## src/rtl/mnist_frame_binarizer_pkg.sv

```systemverilog
// Shared constants and types for the MNIST frame binarizer.
// Geometry defaults: 28x28 8-bit input, centred 20x20 crop, threshold 128.
package mnist_frame_binarizer_pkg;

    localparam int IMG_W      = 28;
    localparam int IMG_H      = 28;
    localparam int CROP_OFF   = 4;
    localparam int CROP_W     = 20;
    localparam int PIX_W      = 8;
    localparam int THRESH     = 128;
    localparam int NET_INPUTS = CROP_W * CROP_W;

    localparam int COL_W = $clog2(IMG_W);
    localparam int ROW_W = $clog2(IMG_H);
    localparam int K_W   = $clog2(NET_INPUTS);

    // Sized comparison constants so counter compares stay width-clean.
    localparam logic [COL_W-1:0] COL_LAST    = COL_W'(IMG_W - 1);
    localparam logic [ROW_W-1:0] ROW_LAST    = ROW_W'(IMG_H - 1);
    localparam logic [COL_W-1:0] COL_CROP_LO = COL_W'(CROP_OFF);
    localparam logic [COL_W-1:0] COL_CROP_HI = COL_W'(CROP_OFF + CROP_W - 1);
    localparam logic [ROW_W-1:0] ROW_CROP_LO = ROW_W'(CROP_OFF);
    localparam logic [ROW_W-1:0] ROW_CROP_HI = ROW_W'(CROP_OFF + CROP_W - 1);
    localparam logic [PIX_W-1:0] THRESH_V    = PIX_W'(THRESH);

    // FILL: accepting pixels; HOLD: a finished frame waits for the output buffer.
    typedef enum logic {
        FILL = 1'b0,
        HOLD = 1'b1
    } state_t;

endpackage

```

## src/rtl/mnist_crop_counter.sv

```systemverilog
// Raster position tracker: row/col counters, crop-window flag, bit index,
// final-position flag and early-last detection for the frame binarizer.
module mnist_crop_counter
    import mnist_frame_binarizer_pkg::*;
(
    input  logic           clk,
    input  logic           rst_n,
    input  logic           beat,
    input  logic           in_last,
    output logic           in_crop,
    output logic [K_W-1:0] k_idx,
    output logic           is_final,
    output logic           early_last
);

    logic [ROW_W-1:0] row_q;
    logic [COL_W-1:0] col_q;
    logic [ROW_W-1:0] row_rel;
    logic [COL_W-1:0] col_rel;

    // Decode the current position into crop membership and destination bit.
    always_comb begin
        in_crop    = (row_q >= ROW_CROP_LO) && (row_q <= ROW_CROP_HI) &&
                     (col_q >= COL_CROP_LO) && (col_q <= COL_CROP_HI);
        row_rel    = row_q - ROW_CROP_LO;
        col_rel    = col_q - COL_CROP_LO;
        k_idx      = K_W'(row_rel) * K_W'(CROP_W) + K_W'(col_rel);
        is_final   = (row_q == ROW_LAST) && (col_q == COL_LAST);
        early_last = in_last && !is_final;
    end

    // Advance on each accepted beat; any frame end (good or bad) restarts at 0,0.
    always_ff @(posedge clk or negedge rst_n) begin
        if (!rst_n) begin
            row_q <= '0;
            col_q <= '0;
        end else if (beat) begin
            // NOTE: non-blocking assignments so every flop samples pre-edge values.
            if (is_final || in_last) begin
                row_q <= '0;
                col_q <= '0;
            end else if (col_q == COL_LAST) begin
                col_q <= '0;
                row_q <= row_q + ROW_W'(1);
            end else begin
                col_q <= col_q + COL_W'(1);
            end
        end
    end

endmodule

```

## src/rtl/mnist_frame_binarizer.sv

```systemverilog
// Streams 28x28 grayscale pixels in, crops the centred 20x20 window,
// thresholds each pixel and presents a double-buffered 400-bit frame.
// Optional build macro FRAME_ERR_CNT_EN adds a saturating err_cnt output.
module mnist_frame_binarizer
    import mnist_frame_binarizer_pkg::*;
(
    input  logic                  clk,
    input  logic                  rst_n,
    input  logic                  in_valid,
    output logic                  in_ready,
    input  logic [PIX_W-1:0]      in_pixel,
    input  logic                  in_last,
    output logic                  out_valid,
    input  logic                  out_ready,
    output logic [NET_INPUTS-1:0] out_frame,
    output logic                  frame_err
`ifdef FRAME_ERR_CNT_EN
    ,
    output logic [7:0]            err_cnt
`endif
);

    state_t                state_q;
    logic [NET_INPUTS-1:0] asm_q;
    logic [NET_INPUTS-1:0] asm_next;
    logic                  beat;
    logic                  pix_bit;
    logic                  in_crop;
    logic [K_W-1:0]        k_idx;
    logic                  is_final;
    logic                  early_last;
    logic                  frame_done;
    logic                  frame_bad;
    logic                  out_free;
    logic                  out_take;

    assign in_ready = (state_q == FILL);

    mnist_crop_counter u_cnt (
        .clk        (clk),
        .rst_n      (rst_n),
        .beat       (beat),
        .in_last    (in_last),
        .in_crop    (in_crop),
        .k_idx      (k_idx),
        .is_final   (is_final),
        .early_last (early_last)
    );

    // Handshake qualifiers and the assembly image including the current beat.
    always_comb begin
        // NOTE: default every always_comb output first so no latch is inferred.
        asm_next   = asm_q;
        beat       = in_valid && in_ready;
        pix_bit    = (in_pixel >= THRESH_V);
        frame_done = beat && is_final && in_last;
        frame_bad  = beat && (early_last || (is_final && !in_last));
        out_free   = !out_valid || out_ready;
        out_take   = out_valid && out_ready;
        if (in_crop) begin
            asm_next[k_idx] = pix_bit;
        end
    end

    // Frame FSM: assemble, hand off to the output buffer, or hold when it is busy.
    always_ff @(posedge clk or negedge rst_n) begin
        if (!rst_n) begin
            // NOTE: both frame buffers are plain flops and must clear on reset.
            state_q   <= FILL;
            asm_q     <= '0;
            out_frame <= '0;
            out_valid <= 1'b0;
            frame_err <= 1'b0;
        end else begin
            frame_err <= 1'b0;
            case (state_q)
                FILL: begin
                    if (out_take) begin
                        out_valid <= 1'b0;
                    end
                    if (frame_done) begin
                        if (out_free) begin
                            out_frame <= asm_next;
                            out_valid <= 1'b1;
                            asm_q     <= '0;
                        end else begin
                            asm_q   <= asm_next;
                            state_q <= HOLD;
                        end
                    end else if (frame_bad) begin
                        frame_err <= 1'b1;
                        asm_q     <= '0;
                    end else if (beat) begin
                        asm_q <= asm_next;
                    end
                end
                HOLD: begin
                    // out_valid is necessarily high here and stays high with new data.
                    if (out_take) begin
                        out_frame <= asm_q;
                        asm_q     <= '0;
                        state_q   <= FILL;
                    end
                end
                default: state_q <= FILL;
            endcase
        end
    end

`ifdef FRAME_ERR_CNT_EN
    // Saturating tally of framing-error pulses.
    always_ff @(posedge clk or negedge rst_n) begin
        if (!rst_n) begin
            err_cnt <= '0;
        end else if (frame_err && (err_cnt != 8'hFF)) begin
            err_cnt <= err_cnt + 8'd1;
        end
    end
`endif

endmodule

```

## config.mk

```make
export PLATFORM = asap7
export DESIGN_NAME = mnist_frame_binarizer
export DESIGN_NICKNAME = d
export VERILOG_FILES = /design/src/rtl/mnist_frame_binarizer_pkg.sv /design/src/rtl/mnist_crop_counter.sv /design/src/rtl/mnist_frame_binarizer.sv
export SDC_FILE = /design/constraint.sdc
export NUM_CORES = 2
export LEC_CHECK = 0
export CORE_ASPECT_RATIO = 1.25
export CORE_MARGIN = 1
export CORE_UTILIZATION = 27
export CORNER = TC
export DETAILED_ROUTE_END_ITERATION = 12
export DONT_BUFFER_PORTS = 1
export SETUP_SLACK_MARGIN = 2.0
export SYNTH_ARGS = -nofsm -noshare
export SYNTH_HDL_FRONTEND = slang
export SYNTH_SLANG_ARGS = --single-unit
```

## constraint.sdc

```tcl
# times in ps, capacitances in fF
create_clock -name clk -period 795 [get_ports clk]
set_input_delay 79.5 -clock clk [delete_from_list [all_inputs] [get_ports clk]]
set_output_delay 79.5 -clock clk [all_outputs]
set_load 3 [all_outputs]
```

==> key figures <==
Yosys
  • Leading post-synthesis cells by cell area: DFFASRHQNx1, AO21x1, OA21x2, INVx1, NAND2x1
  • Seq/Total Area, Yosys: 47.0%
  • Syn Inst Count: 4805
  • Synthesized flop and latch total: 813
  • Primary FF master, synth: DFFASRHQNx1
  • Area leader, netlist: DFFASRHQNx1
  • Post-synthesis cell type count: 40
  • Syn Area/Cell: 0.136 um2
  • Synth warnings: 1
  • Synthesized area: 655 um2
  • Yosys top cell area share: 47.0%
  • Share of synthesized registers carrying an async set or reset: 100%

Min path
  • Worst Hold Class: input port to asynchronous set/reset pin

Place
  • Placed inst area: 683 um2
  • DP HPWL: 14.4 mm
  • I/O Buffers: 0
  • Post-Place Setup Slack: 15.5 ps
  • Gpl congestion: 0.573

Routing
  • M4 WL: 2.79 mm
  • Post-route ant nets: 0
  • Detailed Routing Iterations Pass 1: 4
  • WL/cell: 3.68 um
  • DRC: 0
  • Wl on M2: 7.02 mm
  • Drt first-iter violations: 1437
  • Routed via count: 49200
  • Drt via density: 8.39
  • Total wire length: 21.6 mm
  • M3 wire len: 10.7 mm

Clock network
  • Root buf cell: BUFx16f
  • Num CTS Buffers: 43
  • Clk buf depth: 3
  • Total clock sinks: 813
  • Skew-Pair Late Insertion Delay: 95 ps
  • H-Tree Level Count: 2
  • TritonCTS clock tree: done
  • Clk pin slew, worst setup/hold paths: 20 ps

Final layout
  • Final Core Density: 29.4%
  • Antenna diodes: 0
  • Final net count: 5332
  • Most frequent cells in the layout: DFFASRHQNx1, TIEHIx1, INVx1, AO21x1, NAND2x1
  • Area Growth Syn to Fin: 8.39%
  • Design Area, Final: 710 um2
  • Filler cells: 10800
  • Share of layout cells above drive strength 1: 16.0%

STA
  • Final Slew Violations: 0
  • RSZ-0062 raised after global routing: no
  • Final hold viol count: 0
  • Final period util: 91.9%
  • Max_slew headroom: 7.78%
  • Worst Max-Slew Pin Slew: 295 ps
  • Clock Skew: 12.9 ps
  • Final setup violation count: 0
  • Final min period: 731 ps
  • Post-route setup TNS: 0 ps
  • Max Fclk: 1370 MHz
  • Setup WS post-layout: 64.3 ps

Floorplanning
  • DIE AREA: 2630 um2
  • Ports: 416
  • Initial core utilization: 27.2%
  • Site Rows: 203
  • Die height: 57.1 um
  • Core Area: 2410 um2
  • Die Wd: 46.1 um

Outcome
  • Status: finished, final reports clean

Pwr
  • Power density cells: 5480 nW/um2
  • Leak: 483 nW
  • Worst vdd ir: 3.14 mV
  • Power, Total: 3.89 mW

Worst setup path
  • Crit path kind: register to register
  • Crit start category: register
  • CP max FO: 45
  • WP data arrival: 810 ps
  • Reg-to-reg startpoint: u_cnt.row_q[3]$_DFFE_PN0P_
  • Crit. End Element: register
  • Worst setup path startpoint: u_cnt.row_q[3]$_DFFE_PN0P_
  • Critical Path RT: 874 ps

GRT
  • Largest net degree at the start of global routing: 183
  • Vias in the first global route: 41000
  • First-pass GRT wire length: 29.5 mm
  • Grt total ovfl: 0
  • Overall Global Routing Usage: 9.40%

Job
  • Total of max-cap violations: 0
## metal layers
layer / vias up / part of all wire, % / global-route usage [%]
M5: 4 / 4.6 / 2.75
M3: 3673 / 50 / 19.6
M4: 538 / 13 / 4.08
M6: 0 / 0.093 / 0
M2: 28600 / 33 / 19.6
M7: - / 0 / 0
M1: 16400 / - / -
## metrics by stage
step           hold WS (ps)  instances
6_report               8.08       5857
4_1_cts               0.668       5847
3_5_place_dp           56.7       5762
2_1_floorplan          54.7       5617
3_3_place_gp           56.1       5762
5_1_grt                7.89       5857
## path summary, 6_finish.rpt
| path | slack (ps) | endpoint | cells after the start |
|---|---|---|---|
| min in group clk | 18 | u_cnt.row_q[4]$_DFFE_PN0P_ | 2 |
| hold / removal | 8 | out_frame[68]$_DFFE_PN0P_ | 2 |
| max in group asynchronous | 504 | out_frame[53]$_DFFE_PN0P_ | 4 |
| setup / recovery | 64 | out_frame[218]$_DFFE_PN0P_ | 13 |
| setup reg to reg | 64 | out_frame[218]$_DFFE_PN0P_ | 13 |
| hold reg to reg | 56 | asm_q[125]$_DFFE_PN0P_ | 1 |
## worst max-delay path: stages, from the launching register on
cell         delay (ps)
DFFASRHQNx1         108
INVx1                57
AND2x2               33
XNOR2x2              36
FAx1                103
BUFx3                45
OA21x2               28
AOI22x1              45
OA21x2               67
BUFx10               47
BUFx6f               39
AND4x1               33
AO21x1               25
AOI221x1             19
## cell families (layout without fill, tap and decap cells)
logic type               count (synthesis)  after routing  share of synthesized area (%)
flip-flops                             813            813                           47.0
AND/OR/NAND/NOR                       1228           1228                           16.9
buffers and inverters                 1163            895                           9.91
other                                    1            813                        0.00668
XOR/XNOR                                15             15                          0.367
AO/OA/AOI/OAI                         1581           1581                           25.6
adder cells (fa/ha/maj)                  4              4                          0.114
## Yosys cell counts (3+ instances only)
cell	number
BUFx2	402
XNOR2x2	10
BUFx3	30
AND3x1	214
AO21x1	630
DFFASRHQNx1	813
OR5x1	31
INVx1	719
FAx1	3
NOR2x1	150
AOI211x1	49
AO32x1	101
AND4x1	52
AOI221x1	11
OR2x2	9
OAI21x1	108
AND2x2	180
AO22x1	64
XOR2x2	5
OR4x1	106
OA211x2	117
OA21x2	348
AO221x1	15
OR3x1	124
BUFx6f	5
BUFx5	4
OAI22x1	47
AOI21x1	84
NAND2x1	358
## state kept, by name, indices dropped and copies added (netlist names)
signal       count
u_cnt.col_q      5
asm_q          400
state_q          1
out_valid        1
u_cnt.row_q      5
out_frame      400
frame_err        1
## final cells by class
type                            count  area, um2  share of cell area, %
Timing Repair Buffer               98       14.2                   2.00
Sequential cell                   813        308                   43.4
Clock inverter                     18       3.15                  0.444
Tie cell                          813       35.6                   5.01
Inverter                          719       31.5                   4.44
Clock buffer                       60       20.7                   2.91
Tap cell                          508       14.8                   2.09
Multi-Input combinational cell   2828        282                   39.7
## report_power, final
| group | internal (mW) | switching [mW] |
|---|---|---|
| clock | 0.595 | 0.468 |
| combinational | 0.442 | 1.07 |
| sequential | 1.19 | 0.127 |
## what timing repair did
| item | 4_1_cts | 5_1_grt |
|---|---|---|
| endpoints found under the setup margin | 0 | 26 |
| hold endpoints to repair | 125 | 5 |
| hold buffers | 7 | 1 |
| setup buffers | 0 | 3 |
Power figures use the tool's default switching activity.
